`config.mk`:
```
export PLATFORM = ihp-sg13g2
export DESIGN_NAME = idli_xu_m
export DESIGN_NICKNAME = d
export VERILOG_FILES = /design/src/rtl/idli_xu_m.sv
export SDC_FILE = /design/constraint.sdc
export NUM_CORES = 1
export LEC_CHECK = 0
export ABC_AREA = 1
export BUFFER_PORTS_ARGS = -buffer_cell sg13g2_buf_2
export CAP_MARGIN = 20
export CELL_PAD_IN_SITES_DETAIL_PLACEMENT = 1
export CELL_PAD_IN_SITES_GLOBAL_PLACEMENT = 1
export CORE_AREA = 18 18 81 84
export CTS_CLUSTER_SIZE = 6
export DETAILED_ROUTE_END_ITERATION = 10
export DIE_AREA = 0 0 99 102
export HOLD_SLACK_MARGIN = 0.12
export PLACE_DENSITY_LB_ADDON = 0.15
export SLEW_MARGIN = 0
export SYNTH_ARGS = -nofsm -noshare
export SYNTH_HDL_FRONTEND = slang
export SYNTH_SLANG_ARGS = --single-unit
```
`constraint.sdc`:
```
create_clock -name i_xu_gck -period 1.8 [get_ports i_xu_gck]
set_input_delay 0.18 -clock i_xu_gck [delete_from_list [all_inputs] [get_ports i_xu_gck]]
set_output_delay 0.18 -clock i_xu_gck [all_outputs]
set_load 0.005 [all_outputs]
```
`src/rtl/idli_xu_m.sv`:
```
// idli_xu_m: parametrised bit-serial execution unit.
// Consumes LSB-first operand slices, emits result slices with a register-file
// write enable, and latches carry/compare flags at the end of each instruction.
// Optional feature macro: IDLI_XU_SHIFT_EN enables SHL (op 7); otherwise op 7
// is accepted but completes as illegal.
module idli_xu_m #(
    parameter  int unsigned DATA_W  = 16,
    parameter  int unsigned SLICE_W = 4,
    localparam int unsigned CTR_W   = $clog2(DATA_W / SLICE_W)
) (
    input  logic               i_xu_gck,
    input  logic               i_xu_rst,
    input  logic [CTR_W-1:0]   i_xu_ctr,
    input  logic               i_xu_vld,
    input  logic [2:0]         i_xu_op,
    input  logic               i_xu_stall,
    input  logic [SLICE_W-1:0] i_xu_lhs,
    input  logic [SLICE_W-1:0] i_xu_rhs,
    output logic [SLICE_W-1:0] o_xu_res,
    output logic               o_xu_wr_en,
    output logic               o_xu_busy,
    output logic               o_xu_cout,
    output logic               o_xu_flag,
    output logic               o_xu_illegal
);

    typedef enum logic [2:0] {
        OP_ADD = 3'd0,
        OP_SUB = 3'd1,
        OP_AND = 3'd2,
        OP_OR  = 3'd3,
        OP_XOR = 3'd4,
        OP_EQ  = 3'd5,
        OP_LTU = 3'd6,
        OP_SHL = 3'd7
    } op_e;

    op_e  r_op;
    logic r_busy;
    logic r_carry;
    logic r_eq;
    logic r_cout;
    logic r_flag;

    logic               w_first;
    logic               w_last;
    logic               w_accept;
    logic               w_inv;
    logic               w_c;
    logic [SLICE_W-1:0] w_b;
    logic [SLICE_W:0]   w_sum;
    logic               w_eq;
    logic [SLICE_W-1:0] w_res;
    logic               w_carry_nxt;
    logic               w_wr;
    logic               w_illegal;

    assign w_first  = (i_xu_ctr == {CTR_W{1'b0}});
    assign w_last   = (i_xu_ctr == {CTR_W{1'b1}});
    assign w_accept = w_last & i_xu_vld & ~i_xu_stall;

    // Subtract-style ops add the inverted RHS with an injected carry on slice 0.
    assign w_inv = (r_op == OP_SUB) || (r_op == OP_LTU);
    assign w_c   = w_first ? w_inv : r_carry;
    assign w_b   = w_inv ? ~i_xu_rhs : i_xu_rhs;
    assign w_sum = {1'b0, i_xu_lhs} + {1'b0, w_b} + {{SLICE_W{1'b0}}, w_c};
    assign w_eq  = (w_first ? 1'b1 : r_eq) & (i_xu_lhs == i_xu_rhs);

    // Per-slice ALU: result slice, next carry, write qualifier, illegal flag.
    always_comb begin
        w_res       = '0;
        w_carry_nxt = r_carry;
        w_wr        = 1'b0;
        w_illegal   = 1'b0;
        case (r_op)
            OP_ADD, OP_SUB: begin
                w_res       = w_sum[SLICE_W-1:0];
                w_carry_nxt = w_sum[SLICE_W];
                w_wr        = 1'b1;
            end
            OP_LTU: begin
                w_carry_nxt = w_sum[SLICE_W];
            end
            OP_AND: begin
                w_res = i_xu_lhs & i_xu_rhs;
                w_wr  = 1'b1;
            end
            OP_OR: begin
                w_res = i_xu_lhs | i_xu_rhs;
                w_wr  = 1'b1;
            end
            OP_XOR: begin
                w_res = i_xu_lhs ^ i_xu_rhs;
                w_wr  = 1'b1;
            end
            OP_EQ: begin
                w_res = '0;
            end
            OP_SHL: begin
`ifdef IDLI_XU_SHIFT_EN
                w_res       = {i_xu_lhs[SLICE_W-2:0], w_c};
                w_carry_nxt = i_xu_lhs[SLICE_W-1];
                w_wr        = 1'b1;
`else
                w_illegal   = 1'b1;
`endif
            end
            default: begin
                w_illegal = 1'b1;
            end
        endcase
    end

    // Acceptance at the period boundary, per-slice chaining, completion flags.
    always_ff @(posedge i_xu_gck) begin
        if (i_xu_rst) begin
            r_op    <= OP_ADD;
            r_busy  <= 1'b0;
            r_carry <= 1'b0;
            r_eq    <= 1'b0;
            r_cout  <= 1'b0;
            r_flag  <= 1'b0;
        end else begin
            if (r_busy) begin
                r_carry <= w_carry_nxt;
                r_eq    <= w_eq;
                if (w_last) begin
                    case (r_op)
                        OP_ADD, OP_SUB: r_cout <= w_carry_nxt;
`ifdef IDLI_XU_SHIFT_EN
                        OP_SHL:         r_cout <= w_carry_nxt;
`endif
                        OP_EQ:          r_flag <= w_eq;
                        OP_LTU:         r_flag <= ~w_carry_nxt;
                        default:        ;
                    endcase
                end
            end
            if (w_last) begin
                r_busy <= w_accept;
                if (w_accept) begin
                    r_op <= op_e'(i_xu_op);
                end
            end
        end
    end

    assign o_xu_res     = r_busy ? w_res : {SLICE_W{1'b0}};
    assign o_xu_wr_en   = r_busy & w_wr;
    assign o_xu_busy    = r_busy;
    assign o_xu_cout    = r_cout;
    assign o_xu_flag    = r_flag;
    assign o_xu_illegal = r_busy & w_last & w_illegal;

endmodule

```
Yosys cells after proc, flatten, opt, wreduce, memory -nomap -nowiden:

Index checks and enable logic that the tools add are counted.

* bits in registers: 8
* input port bits: 17
* output and inout port bits: 9
* logic and storage cells: 48

* add/sub/neg operators: 2
* eq/ne operators: 9
* mux-type cells: 9
* bitwise operators: 12
* reductions and logical operators: 10

Operator list (number)
* $pmux 4 s4: 1
* $eq 3x3->1 const B: 4
* $mux 4: 2
* $and 1x1->1: 6
* $eq 3x2->1 const B: 2
* $reduce_and 3->1: 2
* $add 4x4->5: 1
* $add 5x1->5: 1
* $mux 1: 5
* $reduce_or 5->1: 1
* $and 4x4->4: 1
* $eq 4x4->1: 1
* $not 4->4: 1
* $or 4x4->4: 1
* $xor 4x4->4: 1
* $eq 3x1->1 const B: 1
* $logic_not 3->1: 1
* $reduce_or 3->1: 1
* $eq 2x2->1 const B: 1
* $logic_not 2->1: 1
* $not 1->1: 2
* $pmux 1 s2: 1
* $reduce_and 2->1: 1
* $reduce_bool 2->1: 1
* 2 further kinds: 2

Logic depth before layout (Yosys ltp):

Gate-level depths: netlist (run 1).

* word-level depth: 8
* gate-level depth with buffers: 14
* gate-level depth less buffers: 14

Worst setup path before layout (run 1):

No wires, ideal clock.

* path type: reg-to-output
* start: register r_op[0]
* end: output port o_xu_res[3]
* data arrival time: 1.197 ns
* required time: 1.620 ns
* slack: 0.423 ns
* stages on the path, launching flop included: 12
* path buffers: 0
* cells stage by stage: dfrbpq_1 > inv_4 > nand3_1 > nand2_2 > xor2_1 > xnor2_1 > o21ai_1 > nand2_2 > nand2_2 > nor2_1 > nand3b_1 > a21oi_1

* longest elaborated chain between the ends: 7
* elaborated cells between the ends (all ways): 14
* those cells by class: 2 x add/sub; 5 x eq/ne; 4 x mux; 3 x reduce/logical

Ends and longest elaborated chain
* from (decl): RTL line 38 `op_e r_op;`
* from (signal assigned): RTL line 142 `r_op <= op_e'(i_xu_op);`
* $eq 3x1->1 or $eq 3x3->1 (tied branches): RTL line 63, 75
* $logic_or 1x1->1: RTL line 63 `assign w_inv = (r_op == OP_SUB) || (r_op == OP_LTU);`
* $mux 4: RTL line 65 `assign w_b = w_inv ? ~i_xu_rhs : i_xu_rhs;`
* $add 4x4->5: RTL line 66 `assign w_sum = {1'b0, i_xu_lhs} + {1'b0, w_b} + {{SLICE_W{1'b0}}, w_c};`
* $add 5x1->5: RTL line 66
* $pmux 4 s4 (*): RTL line 75 `case (r_op)`
* $mux 4 (*): RTL line 148 `assign o_xu_res = r_busy ? w_res : {SLICE_W{1'b0}};`
* to (decl): RTL line 19 `output logic [SLICE_W-1:0] o_xu_res,`

Mark *: on every way between the ends. The rest lies on a longest branch, timed or not.

Worst setup path in the final report (run 1):

* start: register r_op[1]
* end: output port o_xu_res[3]

The elaborated chain is that of the path after synthesis.

==> results of run 1 <==
worst max-delay path by stage:
stage | from | end | slack (ns) | cells after the start
global placement | r_op[2] | o_xu_res[3] | 0.23 | 12
detailed placement | r_op[1] | o_xu_res[3] | 0.17 | 11
floorplan | r_op[0] | o_xu_res[3] | 0.42 | 11
CTS | r_op[0] | o_xu_res[3] | 0.04 | 13
global route | r_op[1] | o_xu_res[2] | -0.02 | 11
finish | r_op[1] | o_xu_res[3] | 0.13 | 11
what timing repair did:
action	4_1_cts	5_1_grt
hold buffers	0	0
gates resized for setup	0	5
endpoints found under the setup margin	1	2
setup buffers	1	5
pin swaps	2	7
cells by family (layout without fill, tap and decap cells):
kind of cell / Yosys count / after routing / synth area share (%)
buffers and inverters: 14 / 48 / 5.74
and+or+nand+nor: 52 / 52 / 31.5
other: 1 / 8 / 0.510
xor gates and xnor gates: 10 / 10 / 10.2
AOI/OAI and AO/OA: 36 / 36 / 24.5
DFF: 8 / 8 / 27.6
per-stage QoR:
step                hold WS, ns  util (%)
floorplan                 0.230         -
global placement          0.303      42.4
detailed placement        0.306      42.4
CTS                       0.148      43.3
global route              0.144      44.5
finish                    0.148      44.5
routing by layer:
layer | routed length, um | track usage, % | vias up
Metal4 | 34 | 0 | 0
Metal1 | - | - | 485
Metal2 | 1910 | 12.8 | 365
Metal3 | 1450 | 7.51 | 8
Metal5 | 0 | 0 | -
cells in the final DEF, fill, tap and decap left out, drive strengths merged:
| master | netlist | routed |
|---|---|---|
| a21oi | 21 | 21 |
| xor2 | 9 | 9 |
| and3 | 2 | 2 |
| xnor2 | 1 | 1 |
| nand3b | 1 | 1 |
| buf | 0 | 34 |
| nor2b | 1 | 1 |
| o21ai | 15 | 15 |
| nand2 | 23 | 23 |
| nand3 | 10 | 10 |
| tiehi | 1 | 8 |
| dfrbpq | 8 | 8 |
| or2 | 1 | 1 |
| nor3 | 4 | 4 |
| inv | 14 | 14 |
| nor2 | 10 | 10 |
power groups by stage:
stage	Combinational, W	Sequential, W	Clock (W)
floorplan	0.0000589	0.000251	0
global placement	0.0000908	0.000252	0
detailed placement	0.0000926	0.000252	0
CTS	0.0000939	0.000248	0.0000735
global route	0.000108	0.000249	0.0000837
finish	0.0000966	0.000249	0.0000725
sequential cells by signal, summed over array words and instances (netlist names):
name / cells
r_op: 3
r_carry: 1
o_xu_busy: 1
o_xu_cout: 1
o_xu_flag: 1
r_eq: 1
cell type report:
class                   instances  area [um2]  area share [%]
clock buffers                   3        27.2            1.53
inverters                      14        81.6            4.58
multi-input cells              98         947            53.1
flip-flops and latches          8         397            22.3
tie cells                       8        58.1            3.26
repair buffers                 31         272            15.3
==> flow_metrics.env, run 1 <==
export IMPL_dp_slack_ns=0.174
export IMPL_cts_tree="built"
export IMPL_clk_pin_slew_ns=0.05
export IMPL_place_area_um2=1700
export IMPL_wire_per_inst_um=21.0
export IMPL_max_clock_freq_mhz=598
export IMPL_hold_depth=2
export IMPL_worstSkewPairLatency_ns=0.16
export IMPL_grt_overflow=0
export IMPL_slew_violations=0
export IMPL_synthCells=121
export IMPL_netlist_top_cells_area="dfrbpq_1 28%, a21oi_1 11%, o21ai_1 9.6%"
export IMPL_hold_violations=0
export IMPL_holdPathEnd="o_xu_flag"
export IMPL_relSlewSlack_pct=86.4
export IMPL_max_cap_violations=0
export IMPL_synth_top_area_share_pct=27.6
export IMPL_dr_first_iter_drc_count=42
export IMPL_drv_fanout=0
export IMPL_p_sw_share_pct=23.8
export IMPL_grt_pass1_wl_um=5450
export IMPL_cts_made_buffers=3
export IMPL_crit_path_end_kind="output pin"
export IMPL_synth_distinct_cells=19
export IMPL_critPathMaxFanout=5
export IMPL_tapCellCount=0
export IMPL_synth_ff_type="dfrbpq_1"
export IMPL_dr_pass1_iters=4
export IMPL_die_x_um=99
export IMPL_dieArea_um2=10100
export IMPL_p_clk_share_pct=17.3
export IMPL_hold_start="i_xu_rst"
export IMPL_drcViolationCount=0
export IMPL_tightest_slew_ns=0.342
export IMPL_hold_path_class="input port to flop"
export IMPL_path_class="flop to output pin"
export IMPL_fin_nets=181
export IMPL_p_comb_share_pct=23.1
export IMPL_diodes=0
export IMPL_htreeDepth=1
export IMPL_cp_required_ns=1.62
export IMPL_crit_chain="nand3_1 > nand2_2 > xor2_1 > xnor2_1 > o21ai_1 > nand2_2 > nand2_2 > nor2_1 > nand3b_1 > a21oi_1 > buf_2"
export IMPL_drive_gt1_share_pct=27.8
export IMPL_ir_drop_mv=2.51
export IMPL_cp_arrival_ns=1.49
export IMPL_finalSetupViolCount=0
export IMPL_min_period_over_period_pct=92.8
export IMPL_gp_congestion=0.481
export IMPL_slowest_delay_ns=0.22
export IMPL_antenna_found_initial=0
export IMPL_reg2reg_slack_ns=0.39
export IMPL_rr_worst_depth=11
export IMPL_ys_ff_latch=8
export IMPL_netlist_area_um2=1420
export IMPL_drt_wl_total_um=3400
export IMPL_clock_sinks=8
export IMPL_vias=858
export IMPL_n_fill_cell=334
export IMPL_rows=17
export IMPL_worst_slack_ns=0.129
export IMPL_power_density_nw_per_um2=235
export IMPL_final_cell_area_um2=1780
export IMPL_ys_seq_area_share_pct=27.6
export IMPL_synth_largest_area_cell="dfrbpq_1"
export IMPL_skew_ns=0.00546
export IMPL_core_um2=4010
export IMPL_yosysWarnings=1
export IMPL_area_growth_pct=25.4
export IMPL_fin_crit_ns=1.67
export IMPL_grt_use_total_pct=4.94
export IMPL_internal_power_w=0.000319
export IMPL_fin_cells=162
export IMPL_ios=26
export IMPL_grt_max_degree=8
export IMPL_setup_tns_ns=0
export IMPL_clockBufferDepth=2
export IMPL_dp_cells=153
export IMPL_r2r_start="r_op[1]"
export IMPL_p_leak_nw=126
export IMPL_crit_family="simple AND/OR/NAND/NOR gates"
export IMPL_report_power_total_w=0.000418
export IMPL_ant_nets=0
export IMPL_pwr_share_seq_pct=59.6
export IMPL_fp_dieH_um=102
export IMPL_start_util_pct=35.5
export IMPL_r2r_end="r_carry"
export IMPL_port_buffers=25
export IMPL_worstSetupStartpointType="flop"
export IMPL_critical_path_slowest_cell="dfrbpq_2"
export IMPL_post_dp_hpwl_um=2870
export IMPL_cpMostUsedCell="nand2_2"
export IMPL_path_buf_inv=1
export IMPL_vias_per_cell=5.30
export IMPL_run_status="completed"
export IMPL_synth_area_per_cell_um2=11.8
export IMPL_switchingPower_w=0.0000997
export IMPL_clk_root_buffer_cell="buf_2"
export IMPL_grt_pass1_vias=897
export IMPL_ys_top_cells_by_count="17 x a21oi_1, 17 x nand2_1, 15 x o21ai_1"
Note: power is estimated with default switching activity, not from simulation.
==> run 2, diff against run 1 <==
--- a/config.mk
+++ b/config.mk
@@ -6,7 +6,6 @@
 export NUM_CORES = 1
 export LEC_CHECK = 0
 export ABC_AREA = 1
-export BUFFER_PORTS_ARGS = -buffer_cell sg13g2_buf_2
 export CAP_MARGIN = 20
 export CELL_PAD_IN_SITES_DETAIL_PLACEMENT = 1
 export CELL_PAD_IN_SITES_GLOBAL_PLACEMENT = 1
@@ -14,6 +13,7 @@
 export CTS_CLUSTER_SIZE = 6
 export DETAILED_ROUTE_END_ITERATION = 10
 export DIE_AREA = 0 0 99 102
+export DONT_BUFFER_PORTS = 1
 export HOLD_SLACK_MARGIN = 0.12
 export PLACE_DENSITY_LB_ADDON = 0.15
 export SLEW_MARGIN = 0
==> run 2 against run 1 <==
Non-clock buffer count shrank 26. Cell count down 16%. Worst hold slack gained 0.022 ns. Wire length shrank 2.7%. Sequential share of layout area increased by 3.1 points. Core utilization down 5.9 points. Clock-buffer cell count unchanged. Critical path depth unchanged. Combinational power shrank 21%. Die area unchanged. Clock skew fell by 0.0044 ns. Critical path type unchanged.
==> flow_metrics.env, run 2 (synthesis gave the netlist of run 1 again) <==
export IMPL_hold_start="i_xu_op[2]"
export IMPL_r2r_end="o_xu_flag"
export IMPL_vias_per_cell=5.76
export IMPL_run_status="completed"
export IMPL_top_layer_used="Metal4"
export IMPL_drt_wl_total_um=3310
export IMPL_ant_nets=0
export IMPL_fin_crit_ns=1.66
export IMPL_vias=783
export IMPL_cp_required_ns=1.62
export IMPL_dp_cells=128
export IMPL_fin_nets=155
export IMPL_port_buffers=0
export IMPL_path_class="flop to output pin"
export IMPL_cp_depth=11
export IMPL_clk_root_buffer_cell="buf_2"
export IMPL_grt_overflow=0
export IMPL_drive_gt1_share_pct=11.0
export IMPL_gp_congestion=0.481
export IMPL_slew_violations=0
export IMPL_holdPathEnd="r_op[2]"
export IMPL_dieArea_um2=10100
export IMPL_finalSetupViolCount=0
export IMPL_clockBufferDepth=2
export IMPL_tightest_slew_ns=0.344
export IMPL_slowest_delay_ns=0.22
export IMPL_die_x_um=99
export IMPL_setup_tns_ns=0
export IMPL_wire_per_inst_um=24.3
export IMPL_critPathMaxFanout=5
export IMPL_ir_drop_mv=2.11
export IMPL_dr_wl_metal3_um=1470
export IMPL_cts_made_buffers=3
export IMPL_clk_pin_slew_ns=0.05
export IMPL_ctsResizeCount=0
export IMPL_critical_path_slowest_cell="dfrbpq_1"
export IMPL_skew_ns=0.00110
export IMPL_tapCellCount=0
export IMPL_worstSetupStartpointType="flop"
export IMPL_grt_pass1_vias=807
export IMPL_wl_metal2_um=1830
export IMPL_crit_chain="nor2_2 > nand2_1 > nand2_2 > xor2_1 > xnor2_1 > o21ai_1 > nand2_2 > nand2_2 > nor2_1 > nand3b_1 > a21oi_1"
export IMPL_worstSkewPairLatency_ns=0.15
export IMPL_fp_dieH_um=102
export IMPL_grt_pass1_wl_um=5200
export IMPL_relSlewSlack_pct=86.3
export IMPL_max_clock_freq_mhz=603
export IMPL_largest_register="r_op"
export IMPL_core_um2=4010
export IMPL_hold_violations=0
export IMPL_rr_worst_depth=13
export IMPL_cpMostUsedCell="nand2_2"
export IMPL_crit_path_end_kind="output pin"
export IMPL_post_dp_hpwl_um=2770
export IMPL_cts_tree="built"
export IMPL_ios=26
export IMPL_r2r_start="r_op[2]"
export IMPL_path_buf_inv=0
export IMPL_hold_path_class="input port to flop"
export IMPL_htreeDepth=1
export IMPL_min_period_over_period_pct=92.2
export IMPL_wl_metal4_um=2
export IMPL_grt_use_total_pct=4.71
export IMPL_antenna_found_initial=0
export IMPL_drcViolationCount=0
export IMPL_p_leak_nw=144
export IMPL_grt_max_degree=8
export IMPL_start_util_pct=35.5
export IMPL_reg2reg_slack_ns=0.34
export IMPL_clock_sinks=8
export IMPL_crit_family="simple AND/OR/NAND/NOR gates"
export IMPL_dr_pass1_iters=2
export IMPL_rows=17
export IMPL_power_density_nw_per_um2=256
export IMPL_cp_arrival_ns=1.48
export IMPL_area_growth_pct=8.67
export IMPL_diodes=0
export IMPL_dr_first_iter_drc_count=36
export IMPL_max_cap_violations=0
export IMPL_most_common_layout_cells="17 x nand2_1, 17 x a21oi_1, 15 x o21ai_1, 13 x inv_1, 10 x nand3_1"
export IMPL_fin_cells=136
export IMPL_drv_fanout=0
export IMPL_hold_depth=2
export IMPL_largest_reg_flops=3
-- run 2: final cells by class --
type / instances / area [um2]
fillers: 322 / 2460
tie cells: 8 / 58.1
multi-input cells: 98 / 942
clock buffers: 3 / 27.2
repair buffers: 5 / 45.4
flip-flops and latches: 8 / 392
inverters: 14 / 81.6
-- run 2: report_power, final --
part           internal [W]  switching, W
Combinational     0.0000290     0.0000473
Clock             0.0000330     0.0000381
Sequential         0.000245    0.00000337
-- run 2: how the worst max path moves through the flow --
stage,startpoint,to,slack [ns]
finish,r_op[2],o_xu_res[3],0.14
global route,r_op[1],o_xu_res[3],-0.04
CTS,r_op[0],o_xu_res[3],0.05
detailed placement,r_op[0],o_xu_res[3],0.23
global placement,r_op[0],o_xu_res[3],0.27
floorplan,r_op[0],o_xu_res[3],0.42
-- run 2: metal layers --
| metal | global-route usage, % | vias up |
|---|---|---|
| Metal2 | 12.0 | 347 |
| Metal3 | 7.28 | 2 |
| Metal1 | - | 434 |
| Metal4 | 0 | 0 |
| Metal5 | 0 | - |
-- run 2: repair_timing --
item / in CTS / in global routing
endpoints found under the setup margin: 0 / 1
hold buffers: 1 / 0
endpoints found under the hold margin: 2 / 0
setup buffers: 0 / 4
-- run 2: metrics by stage --
stage          setup WS (ns)  hold WS [ns]  instance area (um2)  power (W)  util (%)
3_3_place_gp           0.273         0.232                 1470   0.000323      36.7
5_1_grt              -0.0353         0.154                 1550   0.000416      38.6
3_5_place_dp           0.227         0.234                 1470   0.000324      36.7
4_1_cts               0.0524         0.164                 1520   0.000396      37.8
6_report               0.141         0.170                 1550   0.000396      38.6
2_1_floorplan          0.423         0.230                 1470   0.000310         -
==> run 3, diff against run 2 <==
--- a/config.mk
+++ b/config.mk
@@ -9,10 +9,10 @@
 export CAP_MARGIN = 20
 export CELL_PAD_IN_SITES_DETAIL_PLACEMENT = 1
 export CELL_PAD_IN_SITES_GLOBAL_PLACEMENT = 1
-export CORE_AREA = 18 18 81 84
+export CORE_AREA = 20 20 83 86
 export CTS_CLUSTER_SIZE = 6
 export DETAILED_ROUTE_END_ITERATION = 10
-export DIE_AREA = 0 0 99 102
+export DIE_AREA = 0 0 103 106
 export DONT_BUFFER_PORTS = 1
 export HOLD_SLACK_MARGIN = 0.12
 export PLACE_DENSITY_LB_ADDON = 0.15
==> run 3 against run 2 <==
Clock skew increased by 0.0010 ns. First-iteration DRC count rose by 69%. Largest power group unchanged. Cell count is 0.74% lower. Worst hold slack gained 0.0034 ns. Fmax up 1.3%.
==> flow_metrics.env, run 3 (synthesis gave the netlist of run 1 again) <==
export IMPL_ios=26
export IMPL_clockBufferDepth=2
export IMPL_die_x_um=103
export IMPL_drv_fanout=0
export IMPL_p_sw_share_pct=21.7
export IMPL_p_clk_share_pct=17.4
export IMPL_grt_use_metal2_pct=11.3
export IMPL_cp_arrival_ns=1.46
export IMPL_hold_violations=0
export IMPL_vias=783
export IMPL_finalSetupViolCount=0
export IMPL_skew_ns=0.00212
export IMPL_fin_cells=135
export IMPL_path_buf_inv=1
export IMPL_wire_per_inst_um=24.4
export IMPL_most_common_layout_cells="17 x nand2_1, 17 x a21oi_1, 15 x o21ai_1, 13 x inv_1, 10 x nand3_1"
export IMPL_relSlewSlack_pct=86.4
export IMPL_dr_pass1_iters=4
export IMPL_dr_first_iter_drc_count=61
export IMPL_max_cap_violations=0
export IMPL_clk_root_buffer_cell="buf_2"
export IMPL_hold_ws_ns=0.173
export IMPL_grt_overflow=0
export IMPL_cts_made_buffers=3
export IMPL_grt_pass1_vias=835
export IMPL_diodes=0
export IMPL_worstSetupStartpointType="flop"
export IMPL_power_density_nw_per_um2=255
export IMPL_crit_path_end_kind="output pin"
export IMPL_dr_wl_metal3_um=1570
export IMPL_port_buffers=0
export IMPL_post_dp_hpwl_um=2860
export IMPL_busiest_layer="Metal2"
export IMPL_drive_gt1_share_pct=11.1
export IMPL_wl_metal4_um=42
export IMPL_slew_violations=0
export IMPL_crit_chain="inv_4 > nand3_1 > nand2_2 > nand2_1 > o21ai_1 > a21oi_2 > o21ai_1 > nand2_2 > nand2_2 > nor2_1 > nand3b_1 > a21oi_1"
export IMPL_switchingPower_w=0.0000853
export IMPL_path_class="flop to output pin"
export IMPL_antenna_found_initial=0
export IMPL_cp_required_ns=1.62
export IMPL_slowest_delay_ns=0.23
export IMPL_ir_drop_mv=2.12
export IMPL_rows=16
export IMPL_htreeDepth=1
export IMPL_internal_power_w=0.000307
export IMPL_start_util_pct=37.7
export IMPL_largest_register="r_op"
export IMPL_clk_pin_slew_ns=0.05
export IMPL_crit_family="simple AND/OR/NAND/NOR gates"
export IMPL_cts_tree="built"
export IMPL_grt_max_degree=8
export IMPL_cpMostUsedCell="nand2_2"
export IMPL_run_status="completed"
export IMPL_rsz0062_at_grt="no"
export IMPL_dieArea_um2=10900
export IMPL_dp_cells=128
export IMPL_p_comb_share_pct=19.2
export IMPL_worstSkewPairLatency_ns=0.15
export IMPL_fp_dieH_um=106
export IMPL_min_period_over_period_pct=91.0
export IMPL_ant_nets=0
export IMPL_tapCellCount=0
export IMPL_largest_reg_flops=3
export IMPL_core_um2=3770
export IMPL_critPathMaxFanout=5
export IMPL_setup_tns_ns=0
export IMPL_drcViolationCount=0
export IMPL_drt_wl_total_um=3290
export IMPL_vias_per_cell=5.80
export IMPL_p_leak_nw=130
export IMPL_clock_sinks=8
export IMPL_reg2reg_slack_ns=0.36
export IMPL_grt_pass1_wl_um=5260
export IMPL_hold_path_class="input port to flop"
export IMPL_fin_nets=154
export IMPL_final_util_pct=40.8
export IMPL_area_growth_pct=8.16
export IMPL_critical_path_slowest_cell="dfrbpq_1"
export IMPL_wl_metal2_um=1680
export IMPL_tightest_slew_ns=0.341
export IMPL_grt_use_total_pct=4.41
export IMPL_use_metal3_pct=6.98
export IMPL_fin_crit_ns=1.64
export IMPL_pwr_share_seq_pct=63.4
export IMPL_gp_congestion=0.522
export IMPL_max_clock_freq_mhz=611
export IMPL_use_metal4_pct=0
## run 3: cell count changes in the layout (fill, tap and decap cells not counted), sizes merged
cell	delta
buf	-1
## run 3: path summary, 6_finish.rpt
kind / from / endpoint / depth (start not counted)
worst max-delay path: r_op[0] / o_xu_res[3] / 12
worst min-delay path: i_xu_op[2] / r_op[2] / 2
worst max register to register: r_op[0] / o_xu_cout / 13
worst min register to register: r_eq / r_eq / 2
## run 3: layer usage
layer   vias up  share of wire (%)
Metal1      430                  -
Metal2      345                 51
Metal3        8                 48
Metal4        0                1.3
Metal5        -                  0
## run 3: per-stage QoR
stage          instance area (um2)  worst slack (ns)  total power (W)
2_1_floorplan                 1470             0.423         0.000310
3_3_place_gp                  1470             0.283         0.000322
3_5_place_dp                  1470             0.227         0.000324
4_1_cts                       1520            0.0488         0.000393
5_1_grt                       1540           0.00981         0.000412
6_report                      1540             0.163         0.000393
## run 3: repair_timing
item                                    in CTS  in global routing
gates resized for setup                      0                  0
endpoints found under the hold margin        2                  0
endpoints found under the setup margin       0                  1
hold buffers                                 1                  0
setup buffers                                0                  3
## run 3: power groups by stage
stage          Combinational [W]  Clock (W)  Sequential, W
2_1_floorplan          0.0000589          0       0.000251
3_3_place_gp           0.0000697          0       0.000252
6_report               0.0000754  0.0000684       0.000249
3_5_place_dp           0.0000721          0       0.000252
5_1_grt                0.0000849  0.0000783       0.000249
4_1_cts                0.0000740  0.0000702       0.000249
## run 3: layout make-up
cell class,instances,area [um2]
clock buffer,3,27.2
fill,299,2240
inverter,14,81.6
multi-input combinational,98,942
sequential,8,392
tie,8,58.1
timing repair buffer,4,38.1
